File: src/rtl/bcd_strobe_arbiter_if.sv
// Request/grant bundle between ten active-low requesters and the BCD strobe arbiter.
// The arbiter takes the slave modport; the requester side takes master.
interface bcd_strobe_arbiter_if;
    logic [9:0] req_n;
    logic       done_n;
    logic       a;
    logic       b;
    logic       c;
    logic       d;
    logic [9:0] y_n;
    logic       gnt_valid;
    logic       tmo;

    modport master (
        output req_n, done_n,
        input  a, b, c, d, y_n, gnt_valid, tmo
    );

    modport slave (
        input  req_n, done_n,
        output a, b, c, d, y_n, gnt_valid, tmo
    );
endinterface

File: src/rtl/bcd_strobe_arbiter.sv
// Round-robin arbiter for ten active-low requesters, grant driven as a BCD code plus decode.
// Optional forced release on grant age is enabled by defining BCD_ARB_TIMEOUT_EN.
module bcd_strobe_arbiter #(
    parameter int unsigned MIN_HOLD = 4,
    parameter int unsigned TIMEOUT  = 64
) (
    input logic                 clk,
    input logic                 rst_n,
    bcd_strobe_arbiter_if.slave bus
);
    typedef enum logic [1:0] {StIdle, StGrant, StHold, StGap} state_e;

    state_e     state_q;
    logic [3:0] ptr_q;
    logic [3:0] code_q;
    logic [3:0] cnt_q;
    logic [9:0] y_q;
    logic       gnt_q;

    logic       found;
    logic [3:0] winner;
    logic [3:0] cand;
    logic       release_req;

    function automatic logic [9:0] decode(input logic [3:0] code);
        decode = 10'h3FF;
        if (code < 4'd10) decode[code] = 1'b0;
    endfunction

    // First low request searching upward from the slot after the last winner.
    always_comb begin
        found  = 1'b0;
        winner = ptr_q;
        cand   = 4'd0;
        for (int i = 1; i <= 10; i++) begin
            cand = 4'((int'(ptr_q) + i) % 10);
            if (!found && !bus.req_n[cand]) begin
                found  = 1'b1;
                winner = cand;
            end
        end
    end

    // ptr_q always names the current holder while a grant is live.
    assign release_req = !bus.done_n || bus.req_n[ptr_q];

`ifdef BCD_ARB_TIMEOUT_EN
    logic [7:0] age_q;
    logic       tmo_q;
`endif

    always_ff @(posedge clk) begin
        if (!rst_n) begin
            state_q <= StIdle;
            ptr_q   <= 4'd9;
            code_q  <= 4'hF;
            y_q     <= 10'h3FF;
            gnt_q   <= 1'b0;
            cnt_q   <= 4'd0;
`ifdef BCD_ARB_TIMEOUT_EN
            age_q   <= 8'd0;
            tmo_q   <= 1'b0;
`endif
        end else begin
`ifdef BCD_ARB_TIMEOUT_EN
            tmo_q <= 1'b0;
            if (state_q == StGrant || state_q == StHold) age_q <= age_q + 8'd1;
`endif
            unique case (state_q)
                StIdle: begin
                    if (found) begin
                        state_q <= StGrant;
                        ptr_q   <= winner;
                        code_q  <= winner;
                        y_q     <= decode(winner);
                        gnt_q   <= 1'b1;
                        cnt_q   <= 4'd0;
`ifdef BCD_ARB_TIMEOUT_EN
                        age_q   <= 8'd0;
`endif
                    end
                end
                StGrant: begin
                    if (cnt_q == 4'(MIN_HOLD - 1)) state_q <= StHold;
                    else cnt_q <= cnt_q + 4'd1;
                end
                StHold: begin
`ifdef BCD_ARB_TIMEOUT_EN
                    if (release_req || age_q == 8'(TIMEOUT - 1)) begin
                        tmo_q <= !release_req;
`else
                    if (release_req) begin
`endif
                        state_q <= StGap;
                        code_q  <= 4'hF;
                        y_q     <= 10'h3FF;
                        gnt_q   <= 1'b0;
                        cnt_q   <= 4'd0;
                    end
                end
                StGap: begin
                    state_q <= StIdle;
                end
            endcase
        end
    end

    assign bus.a         = code_q[0];
    assign bus.b         = code_q[1];
    assign bus.c         = code_q[2];
    assign bus.d         = code_q[3];
    assign bus.y_n       = y_q;
    assign bus.gnt_valid = gnt_q;
`ifdef BCD_ARB_TIMEOUT_EN
    assign bus.tmo       = tmo_q;
`else
    assign bus.tmo       = 1'b0;
`endif
endmodule

File: src/flat_wrapper.sv
// flat-port wrapper written by rule: the top's interface ports become plain ports
module bcd_strobe_arbiter_flat 
#(
    parameter int unsigned MIN_HOLD = 4,
    parameter int unsigned TIMEOUT  = 64
)
  (clk, rst_n, bus_req_n, bus_done_n, bus_a, bus_b, bus_c, bus_d, bus_y_n, bus_gnt_valid, bus_tmo);
  bcd_strobe_arbiter_if bus_i ();
  input logic clk;
  input logic rst_n;
  input wire logic [$bits(bus_i.req_n)-1:0] bus_req_n;
  input wire logic [$bits(bus_i.done_n)-1:0] bus_done_n;
  output wire logic [$bits(bus_i.a)-1:0] bus_a;
  output wire logic [$bits(bus_i.b)-1:0] bus_b;
  output wire logic [$bits(bus_i.c)-1:0] bus_c;
  output wire logic [$bits(bus_i.d)-1:0] bus_d;
  output wire logic [$bits(bus_i.y_n)-1:0] bus_y_n;
  output wire logic [$bits(bus_i.gnt_valid)-1:0] bus_gnt_valid;
  output wire logic [$bits(bus_i.tmo)-1:0] bus_tmo;
  assign bus_i.req_n = bus_req_n;
  assign bus_i.done_n = bus_done_n;
  assign bus_a = bus_i.a;
  assign bus_b = bus_i.b;
  assign bus_c = bus_i.c;
  assign bus_d = bus_i.d;
  assign bus_y_n = bus_i.y_n;
  assign bus_gnt_valid = bus_i.gnt_valid;
  assign bus_tmo = bus_i.tmo;
  bcd_strobe_arbiter #(.MIN_HOLD(MIN_HOLD), .TIMEOUT(TIMEOUT)) u_core (.clk(clk), .rst_n(rst_n), .bus(bus_i));
endmodule
File: config.mk
export PLATFORM = ihp-sg13g2
export DESIGN_NAME = bcd_strobe_arbiter_flat
export DESIGN_NICKNAME = d
export VERILOG_FILES = /design/src/rtl/bcd_strobe_arbiter_if.sv /design/src/rtl/bcd_strobe_arbiter.sv /design/src/flat_wrapper.sv
export SDC_FILE = /design/constraint.sdc
export NUM_CORES = 1
export LEC_CHECK = 0
export CAP_MARGIN = 20
export CORE_ASPECT_RATIO = 2
export CORE_MARGIN = 24
export CORE_UTILIZATION = 55
export DETAILED_ROUTE_END_ITERATION = 6
export DONT_BUFFER_PORTS = 1
export GPL_ROUTABILITY_DRIVEN = 0
export PLACE_DENSITY = 0.72
export SYNTH_ARGS = -nofsm -noshare
export SYNTH_HDL_FRONTEND = slang
export SYNTH_SLANG_ARGS = --single-unit
File: constraint.sdc
create_clock -name clk -period 2.22 [get_ports clk]
set_clock_uncertainty 0.2 [all_clocks]
set_input_delay 0.333 -clock clk [delete_from_list [all_inputs] [get_ports clk]]
set_output_delay 0.333 -clock clk [all_outputs]
set_load 0.03 [all_outputs]
==> results.sh, run 1 <==
export IMPL_status="finished with violations"
export IMPL_violations="negative setup slack"
export IMPL_die_y_um=200
export IMPL_synth_simple_gate_area_share=0.329
export IMPL_maxCapViolCount=0
export IMPL_hold_buffers=0
export IMPL_syn_area_um2=6370
export IMPL_clk_path_buf_depth=2
export IMPL_metal4_length_um=5190
export IMPL_initial_core_util=0.570
export IMPL_drt_initial_drc_count=545
export IMPL_synth_compound_area_frac=0.264
export IMPL_worst_slack_ps=-247
export IMPL_reg2reg_depth=17
export IMPL_fin_crit_ps=2470
export IMPL_routedWlPerCell_um=28.1
export IMPL_vias=5338
export IMPL_h_tree_depth=2
export IMPL_wl_metal3_um=6710
export IMPL_synth_comb_area_leader="simple AND/OR/NAND/NOR gates"
export IMPL_cts_tree="done"
export IMPL_min_path_cells=1
export IMPL_routed_wirelength_um=21900
export IMPL_nets=789
export IMPL_synth_area_leaders="dfrbpq_1, o21ai_1, nor2_1, a21oi_1, mux2_1"
export IMPL_numCtsBuffers=5
export IMPL_post_synth_xor_area_fraction=0.0182
export IMPL_cts_sinks=25
export IMPL_critPathKind="reg2reg"
export IMPL_ys_seq_area_frac=0.192
export IMPL_regToRegEndpoint="u_core.bus.y_n[7]"
export IMPL_dieArea_um2=24800
export IMPL_drv_fanout=0
export IMPL_yosysWarningCount=1
export IMPL_dr_pass1_iters=5
export IMPL_grt_max_degree=12
export IMPL_slew_violations=0
export IMPL_fp_dieW_um=124
export IMPL_ant_nets=0
export IMPL_critPathMaxFanout=8
export IMPL_syn_area_per_cell_um2=12.1
export IMPL_grt_usage=0.117
export IMPL_antenna_found_initial=0
export IMPL_power_density_nw_per_um2=553
export IMPL_critPathLaunchType="flop"
export IMPL_rsz0062_at_grt="yes"
export IMPL_grt_pass1_wl_um=32200
export IMPL_root_buffer="buf_8"
export IMPL_hp_start="rst_n"
export IMPL_rows=39
export IMPL_ios=29
export IMPL_netlist_area_leader_share=0.192
export IMPL_drcViolationCount=0
export IMPL_endpoint_kind="flop"
export IMPL_layout_drive_gt1_share=0.201
export IMPL_worst_slew_pin_slew_ps=249
export IMPL_ys_ff_latch=25
export IMPL_hold_path_class="in2reg"
export IMPL_p_leak_nw=224
export IMPL_grt_pass1_vias=4768
export IMPL_dp_hpwl_um=16800
export IMPL_nWellTaps=0
export IMPL_top_layer="Metal5"
export IMPL_overflow=0
export IMPL_max_stage_delay_ps=200
export IMPL_fmax_mhz=405
export IMPL_clk_pin_slew_worst_paths_ps=30
export IMPL_setup_viol=24
export IMPL_area_delta_synth_final_pct=37.1
export IMPL_crit_slowest_cell="dfrbpq_2"
export IMPL_syn_inst=528
export IMPL_core_area_um2=11200
export IMPL_n_antenna_cell=0
export IMPL_n_fill_cell=487
export IMPL_peakVddDrop_v=0.00932
export IMPL_regToRegSetupSlack_ps=-250
export IMPL_whs_endpoint="u_core.code_q[0]"
export IMPL_io_buffers=0
export IMPL_cp_arrival_ps=2290
export IMPL_slew_limit_headroom=0.901
export IMPL_yosysTopAreaCell="dfrbpq_1"
export IMPL_clk_latency_ps=140
export IMPL_synth_mux_area_frac=0.0843
export IMPL_yosysUniqueCellTypes=42
export IMPL_finalHoldViolations=0
export IMPL_finalPower_w=0.00483
export IMPL_final_core_util=0.781
export IMPL_crit_path_cell_trace="buf_8 -> buf_16 -> nand2b_1 -> buf_1 -> a22oi_1 -> a21o_1 -> nand4_1 -> o21ai_1 -> buf_2 -> buf_2 -> a22oi_1 -> o21ai_1 -> a22oi_1 -> o21ai_1 -> buf_8 -> and2_1 -> a21oi_1"
export IMPL_synthFlopType="dfrbpq_1"
export IMPL_fin_crit_sh=1.11
export IMPL_viasPerCell=6.87
export IMPL_metal2Wirelength_um=9890
export IMPL_cp_required_ps=2040
export IMPL_worstReg2RegStart="u_core.ptr_q[1]"
-- critical path: cells and delay by family (launching register included) --
family | cells | cell delay (ps)
AO/OA/AOI/OAI | 8 | 980
AND/OR/NAND/NOR | 3 | 370
flip-flops | 1 | 200
buffers and inverters | 6 | 580
-- layout by cell type (no fill, tap or decap), drive strengths merged --
master	count
buf	271
nor2	71
o21ai	63
a21oi	46
nand3	33
a22oi	26
nand2	26
tiehi	25
dfrbpq	25
nor2b	24
nand2b	22
inv	22
mux2	21
and2	17
a21o	15
nor3	14
a221oi	12
or2	10
nand4	6
xnor2	6
mux4	4
and3	4
nor4	4
and4	3
xor2	2
nand3b	2
or3	2
tielo	1
-- cell usage after synthesis (6+ instances only) --
library cell,n
nor2_1,65
o21ai_1,63
a21oi_1,38
nand3_1,33
a22oi_1,26
nand2_1,26
dfrbpq_1,25
nand2b_1,22
nor2b_1,22
buf_2,19
mux2_1,19
and2_1,16
inv_1,16
a21o_1,15
buf_1,14
nor3_1,13
a221oi_1,12
buf_4,9
or2_1,9
a21oi_2,8
buf_8,6
nand4_1,6
nor2_2,6
xnor2_1,6
-- timing repair --
action / CTS / global route
setup buffers: 49 / 7
pin swaps: 57 / 17
endpoints found under the setup margin: 24 / 24
endpoints found under the hold margin: 0 / 0
resized for setup: 83 / 16
-- stage by stage --
step	instance area (um2)	hold WS (ps)	setup WS (ps)	std cells	TNS, ps
4_1_cts	8620	51.6	-144	771	-2200
5_1_grt	8730	43.7	-357	777	-6800
2_1_floorplan	6620	99.0	-13.0	552	-69.1
3_3_place_gp	7710	115	-265	714	-4960
3_5_place_dp	7720	122	-441	715	-8420
6_report	8730	55.1	-247	777	-4390
-- how the worst max path moves through the flow --
| stage | startpoint | slack (ps) | end |
|---|---|---|---|
| 2_1_floorplan | bus_req_n[5] | -10 | u_core.bus.y_n[0] |
| 3_3_place_gp | u_core.ptr_q[0] | -260 | u_core.ptr_q[1] |
| 3_5_place_dp | u_core.ptr_q[1] | -440 | u_core.cnt_q[2] |
| 4_1_cts | u_core.ptr_q[0] | -140 | u_core.bus.y_n[5] |
| 5_1_grt | u_core.ptr_q[1] | -360 | u_core.bus.y_n[7] |
| 6_report | u_core.ptr_q[1] | -250 | u_core.bus.y_n[7] |
-- state kept, by name (all words and copies together), names as in the netlist --
| name | count |
|---|---|
| u_core.bus.y_n | 10 |
| u_core.ptr_q | 4 |
| u_core.code_q | 4 |
| u_core.cnt_q | 4 |
| u_core.bus.gnt_valid | 1 |
| u_core.state_q | 2 |
-- metal layers --
metal / track usage / vias to the layer above
Metal1: - / 2356
Metal2: 0.322 / 2370
Metal4: 0.0623 / 18
Metal3: 0.121 / 594
Metal5: 0 / -
-- power by group --
part / switching [W] / total, W / internal [W]
Combinational: 0.00198 / 0.00369 / 0.00171
Clock: 0.000116 / 0.000287 / 0.000170
Sequential: 0.000135 / 0.000854 / 0.000719
Total: 0.00223 / 0.00483 / 0.00260
-- kinds of logic (layout without fill, tap and decap cells) --
group,count (synthesis),count (layout)
AO/OA/AOI/OAI,162,162
buffers and inverters,68,293
XOR/XNOR,8,8
flip-flops,25,25
multiplexers,25,25
AND/OR/NAND/NOR,238,238
other,2,26
-- area by class of cell --
class | count | area, um2 | share of cell area
sequential | 25 | 1230 | 0.141
clock inverter | 3 | 16.3 | 0.00187
tie | 26 | 189 | 0.0216
multi-input combinational | 433 | 4600 | 0.527
timing repair buffer | 266 | 2470 | 0.282
clock buffer | 5 | 118 | 0.0135
inverter | 19 | 109 | 0.0125
No activity file was read; power rests on OpenSTA's default activity.
==> run 2: changes to the inputs <==
--- a/config.mk
+++ b/config.mk
@@ -13,6 +13,7 @@
 export DONT_BUFFER_PORTS = 1
 export GPL_ROUTABILITY_DRIVEN = 0
 export PLACE_DENSITY = 0.72
+export SETUP_SLACK_MARGIN = 0.05
 export SYNTH_ARGS = -nofsm -noshare
 export SYNTH_HDL_FRONTEND = slang
 export SYNTH_SLANG_ARGS = --single-unit
==> results.sh, run 2 (synthesis results as in run 1) <==
export IMPL_status="finished with violations"
export IMPL_violations="negative setup slack"
export IMPL_numCtsBuffers=5
export IMPL_regToRegEndpoint="u_core.bus.y_n[4]"
export IMPL_internal_power_w=0.00269
export IMPL_metal4_length_um=6140
export IMPL_post_route_cell_area_um2=8760
export IMPL_io_buffers=0
export IMPL_initial_core_util=0.570
export IMPL_fin_crit_ps=2580
export IMPL_maxCapViolCount=0
export IMPL_slew_violations=0
export IMPL_viasPerCell=7.00
export IMPL_slew_limit_headroom=0.892
export IMPL_critPathKind="reg2reg"
export IMPL_reg2reg_depth=16
export IMPL_critPathLaunchType="flop"
export IMPL_min_path_cells=1
export IMPL_fin_hold_ws_ps=58.9
export IMPL_grt_pass1_vias=4661
export IMPL_drcViolationCount=0
export IMPL_fp_dieW_um=124
export IMPL_grt_max_degree=12
export IMPL_p_clk_frac=0.057
export IMPL_finalHoldViolations=0
export IMPL_switching_share=0.465
export IMPL_area_delta_synth_final_pct=37.5
export IMPL_ant_nets=0
export IMPL_hold_path_class="in2reg"
export IMPL_worst_slack_ps=-361
export IMPL_metal2Wirelength_um=10300
export IMPL_nWellTaps=0
export IMPL_critPathMaxFanout=5
export IMPL_regToRegSetupSlack_ps=-360
export IMPL_h_tree_depth=2
export IMPL_power_density_nw_per_um2=575
export IMPL_layout_drive_gt1_share=0.197
export IMPL_ios=29
export IMPL_wl_metal3_um=7100
export IMPL_endpoint_kind="flop"
export IMPL_dieArea_um2=24800
export IMPL_drt_initial_drc_count=696
export IMPL_core_area_um2=11200
export IMPL_worstReg2RegStart="u_core.ptr_q[3]"
export IMPL_fin_crit_sh=1.16
export IMPL_p_leak_nw=213
export IMPL_setup_viol=24
export IMPL_drv_fanout=0
export IMPL_cp_arrival_ps=2400
export IMPL_hold_buffers=0
export IMPL_grt_usage=0.116
export IMPL_clk_path_buf_depth=2
export IMPL_whs_endpoint="u_core.code_q[2]"
export IMPL_cts_tree="done"
export IMPL_largest_register_ffs=10
export IMPL_clk_latency_ps=150
export IMPL_rsz0062_at_grt="yes"
export IMPL_rows=39
export IMPL_die_y_um=200
export IMPL_fmax_mhz=387
export IMPL_root_buffer="buf_8"
export IMPL_clk_pin_slew_worst_paths_ps=30
export IMPL_worst_slew_pin_slew_ps=270
export IMPL_peakVddDrop_v=0.0170
export IMPL_final_common_cell="buf_1"
export IMPL_routedWlPerCell_um=30.1
export IMPL_dr_pass1_iters=5
export IMPL_grt_pass1_wl_um=31700
export IMPL_nets=795
export IMPL_vias=5479
export IMPL_hp_start="rst_n"
export IMPL_antenna_found_initial=0
export IMPL_comb_power_share=0.774
export IMPL_routed_wirelength_um=23500
export IMPL_placed_area_um2=7760
export IMPL_cts_sinks=25
export IMPL_n_antenna_cell=0
export IMPL_power_frac_seq=0.169
export IMPL_p_switching_w=0.00234
export IMPL_mostFrequentLayoutCells="buf_1, o21ai_1, nor2_1, buf_2, nand3_1"
export IMPL_dp_hpwl_um=16800
export IMPL_overflow=0
export IMPL_cp_required_ps=2040
## run 2: cell types whose count changed in the layout (fill, tap and decap cells not counted), moves of 3 or more
cell and delta:
buf_8 +3, buf_2 -6, nor2_1 -3, nor2_2 +3, buf_1 +9
## run 2: power groups by stage
stage          Combinational, W  Clock (W)  Sequential (W)
3_5_place_dp            0.00302          0        0.000858
5_1_grt                 0.00410   0.000305        0.000866
2_1_floorplan           0.00187          0        0.000819
4_1_cts                 0.00327   0.000288        0.000855
6_report                0.00389   0.000287        0.000853
3_3_place_gp            0.00295          0        0.000855
## run 2: area by class of cell
| cell class | count | area [um2] |
|---|---|---|
| multi-input cells | 433 | 4610 |
| repair buffers | 272 | 2490 |
| fillers | 524 | 2420 |
| flip-flops and latches | 25 | 1230 |
| tie cells | 26 | 189 |
| clock buffers | 5 | 118 |
| inverters | 19 | 109 |
| clock inverters | 3 | 16.3 |
## run 2: worst max path at each step
stage / startpoint / endpoint / depth (start not counted)
after floorplan: bus_req_n[5] / u_core.bus.y_n[0] / 13
after global placement: u_core.ptr_q[3] / u_core.bus.y_n[9] / 15
after detailed placement: u_core.ptr_q[3] / u_core.bus.y_n[7] / 15
after CTS: u_core.ptr_q[3] / u_core.bus.y_n[4] / 15
after global routing: u_core.ptr_q[3] / u_core.bus.y_n[7] / 16
final: u_core.ptr_q[3] / u_core.bus.y_n[4] / 16
## run 2: per-layer routing
metal	track usage	up-vias	part of all wire
Metal1	-	2373	-
Metal4	0.0676	16	0.26
Metal3	0.120	646	0.30
Metal5	0	-	0.0019
Metal2	0.310	2444	0.44
## run 2: timing repair
item | CTS | global route
setup buffers | 30 | 33
gates cloned | 0 | 0
pin swaps | 35 | 58
hold endpoints to repair | 0 | 0
gates resized for setup | 28 | 58
endpoints found under the setup margin | 24 | 24
## run 2: stage by stage
stage	total power (W)	utilization	TNS (ps)	setup slack, ps	cells
2_1_floorplan	0.00269	-	-64.0	-13.0	552
3_3_place_gp	0.00381	0.694	-5120	-294	714
3_5_place_dp	0.00388	0.694	-6910	-349	714
4_1_cts	0.00441	0.739	-2520	-160	752
5_1_grt	0.00527	0.784	-8240	-400	783
6_report	0.00503	0.784	-6940	-361	783
## run 2: critical path, cell delays in order, from the launching register on
cell      delay, ps
dfrbpq_2        240
buf_1           110
buf_8            80
nand2b_2        100
a22oi_1         120
a21o_1          140
nand4_1         200
o21ai_1         210
buf_2           150
buf_2            90
a22oi_1         120
o21ai_1         140
a22oi_1         120
o21ai_1         160
buf_8           120
and2_2          110
a21oi_2          60
==> run 3: changes to the inputs <==
--- a/config.mk
+++ b/config.mk
@@ -13,7 +13,8 @@
 export DONT_BUFFER_PORTS = 1
 export GPL_ROUTABILITY_DRIVEN = 0
 export PLACE_DENSITY = 0.72
-export SETUP_SLACK_MARGIN = 0.05
+export SETUP_SLACK_MARGIN = 0.3
 export SYNTH_ARGS = -nofsm -noshare
 export SYNTH_HDL_FRONTEND = slang
 export SYNTH_SLANG_ARGS = --single-unit
+export TNS_END_PERCENT = 20
==> results.sh, run 3 (synthesis results as in run 1) <==
export IMPL_final_core_util=0.744
export IMPL_hold_path_class="in2reg"
export IMPL_clk_path_buf_depth=2
export IMPL_grt_max_degree=12
export IMPL_antenna_found_initial=0
export IMPL_h_tree_depth=2
export IMPL_slew_limit_headroom=0.898
export IMPL_finalHoldViolations=0
export IMPL_cp_arrival_ps=2270
export IMPL_cts_tree="done"
export IMPL_hold_buffers=0
export IMPL_overflow=0
export IMPL_routedWlPerCell_um=26.9
export IMPL_area_delta_synth_final_pct=30.5
export IMPL_io_buffers=0
export IMPL_cts_sinks=25
export IMPL_grt_pass1_wl_um=31000
export IMPL_maxCapViolCount=0
export IMPL_worstReg2RegStart="u_core.ptr_q[1]"
export IMPL_critPathLaunchType="flop"
export IMPL_dieArea_um2=24800
export IMPL_violations="negative setup slack"
export IMPL_ant_nets=0
export IMPL_dp_hpwl_um=16900
export IMPL_crit_slowest_cell="xnor2_1"
export IMPL_clk_pin_slew_worst_paths_ps=30
export IMPL_power_density_nw_per_um2=537
export IMPL_grt_usage=0.113
export IMPL_layout_drive_gt1_share=0.165
export IMPL_setup_viol=24
export IMPL_reg2reg_depth=14
export IMPL_fmax_mhz=408
export IMPL_n_fill_cell=573
export IMPL_max_stage_delay_ps=250
export IMPL_crit_path_cell_trace="buf_2 -> xnor2_1 -> buf_1 -> a22oi_1 -> nand2b_1 -> nand4_1 -> o21ai_1 -> buf_2 -> o21ai_1 -> a21o_1 -> a221oi_1 -> xnor2_1 -> and2_2 -> a21oi_1"
export IMPL_p_clk_frac=0.065
export IMPL_endpoint_kind="flop"
export IMPL_grt_pass1_vias=4573
export IMPL_core_area_um2=11200
export IMPL_dr_pass1_iters=4
export IMPL_regToRegEndpoint="u_core.bus.y_n[7]"
export IMPL_min_path_cells=1
export IMPL_regToRegSetupSlack_ps=-230
export IMPL_metal2Wirelength_um=9300
export IMPL_largest_register_ffs=10
export IMPL_p_leak_nw=228
export IMPL_hp_start="rst_n"
export IMPL_critPathMaxFanout=6
export IMPL_whs_endpoint="u_core.ptr_q[3]"
export IMPL_nets=762
export IMPL_comb_power_share=0.744
export IMPL_peakVddDrop_v=0.00924
export IMPL_initial_core_util=0.570
export IMPL_fp_dieW_um=124
export IMPL_wl_metal3_um=6490
export IMPL_drt_initial_drc_count=593
export IMPL_fin_cells=750
export IMPL_worst_slew_pin_slew_ps=256
export IMPL_p_switching_w=0.00207
export IMPL_ios=29
export IMPL_switching_share=0.464
export IMPL_rsz0062_at_grt="yes"
export IMPL_routed_wirelength_um=20200
export IMPL_cp_required_ps=2040
export IMPL_n_antenna_cell=0
export IMPL_die_y_um=200
export IMPL_drv_fanout=0
export IMPL_clk_latency_ps=150
export IMPL_status="finished with violations"
export IMPL_dp_cells=718
export IMPL_critPathKind="reg2reg"
export IMPL_metal4_length_um=4330
export IMPL_vias=5050
export IMPL_numCtsBuffers=5
export IMPL_power_frac_seq=0.190
export IMPL_fin_crit_ps=2450
export IMPL_root_buffer="buf_8"
export IMPL_mostFrequentLayoutCells="buf_1, o21ai_1, nor2_1, buf_2, a21oi_1"
export IMPL_worst_slack_ps=-229
export IMPL_slew_violations=0
export IMPL_nWellTaps=0
export IMPL_internal_power_w=0.00239
export IMPL_viasPerCell=6.73
export IMPL_drcViolationCount=0
export IMPL_rows=39
export IMPL_fin_crit_sh=1.10
export IMPL_final_common_cell="buf_1"
run 3: how the worst max path moves through the flow:
stage	slack (ps)	from	endpoint
6_report	-230	u_core.ptr_q[1]	u_core.bus.y_n[7]
2_1_floorplan	-10	bus_req_n[5]	u_core.bus.y_n[0]
3_3_place_gp	-280	u_core.ptr_q[3]	u_core.bus.y_n[9]
3_5_place_dp	-350	u_core.ptr_q[3]	u_core.bus.y_n[7]
4_1_cts	-190	u_core.ptr_q[1]	u_core.bus.y_n[7]
5_1_grt	-360	u_core.ptr_q[3]	u_core.bus.y_n[3]
run 3: per-stage QoR:
stage / total power [W] / TNS, ps / hold slack (ps) / cell area, um2 / setup slack, ps
3_5_place_dp: 0.00388 / -6660 / 130 / 7810 / -349
2_1_floorplan: 0.00269 / -72.8 / 99.0 / 6620 / -13.0
3_3_place_gp: 0.00384 / -5420 / 115 / 7810 / -284
4_1_cts: 0.00434 / -3300 / 39.2 / 8220 / -190
6_report: 0.00446 / -4300 / 47.2 / 8310 / -229
5_1_grt: 0.00476 / -7040 / 33.6 / 8310 / -359
run 3: critical path: cells and delay by family, from the launching register on:
family | cells | cell delay (ps)
compound gates | 6 | 680
simple gates | 3 | 480
xor+xnor | 2 | 390
buf+inv | 3 | 350
flops | 1 | 220
run 3: metal layers:
metal / share of wire / vias up / GRT usage
Metal4: 0.21 / 11 / 0.0420
Metal3: 0.32 / 467 / 0.120
Metal5: 0.0017 / - / 0
Metal1: - / 2305 / -
Metal2: 0.46 / 2267 / 0.322
run 3: power groups by stage:
stage	sequential [W]	combinational (W)	clock, W
floorplan	0.000817	0.00187	0
global placement	0.000853	0.00298	0
detailed placement	0.000855	0.00303	0
CTS	0.000853	0.00319	0.000296
global route	0.000862	0.00359	0.000313
finish	0.000850	0.00332	0.000291
run 3: final cells by class:
type,instances,area (um2),share of cell area
timing repair buffer,239,2110,0.254
clock buffer,5,118,0.0142
tie,26,189,0.0227
clock inverter,3,16.3,0.00196
sequential,25,1230,0.148
multi-input combinational,433,4540,0.546
inverter,19,109,0.0131
run 3: timing repair:
item / CTS / global route
resized for setup: 28 / 13
setup buffers: 18 / 6
endpoints found under the setup margin: 24 / 24
pin swaps: 33 / 13
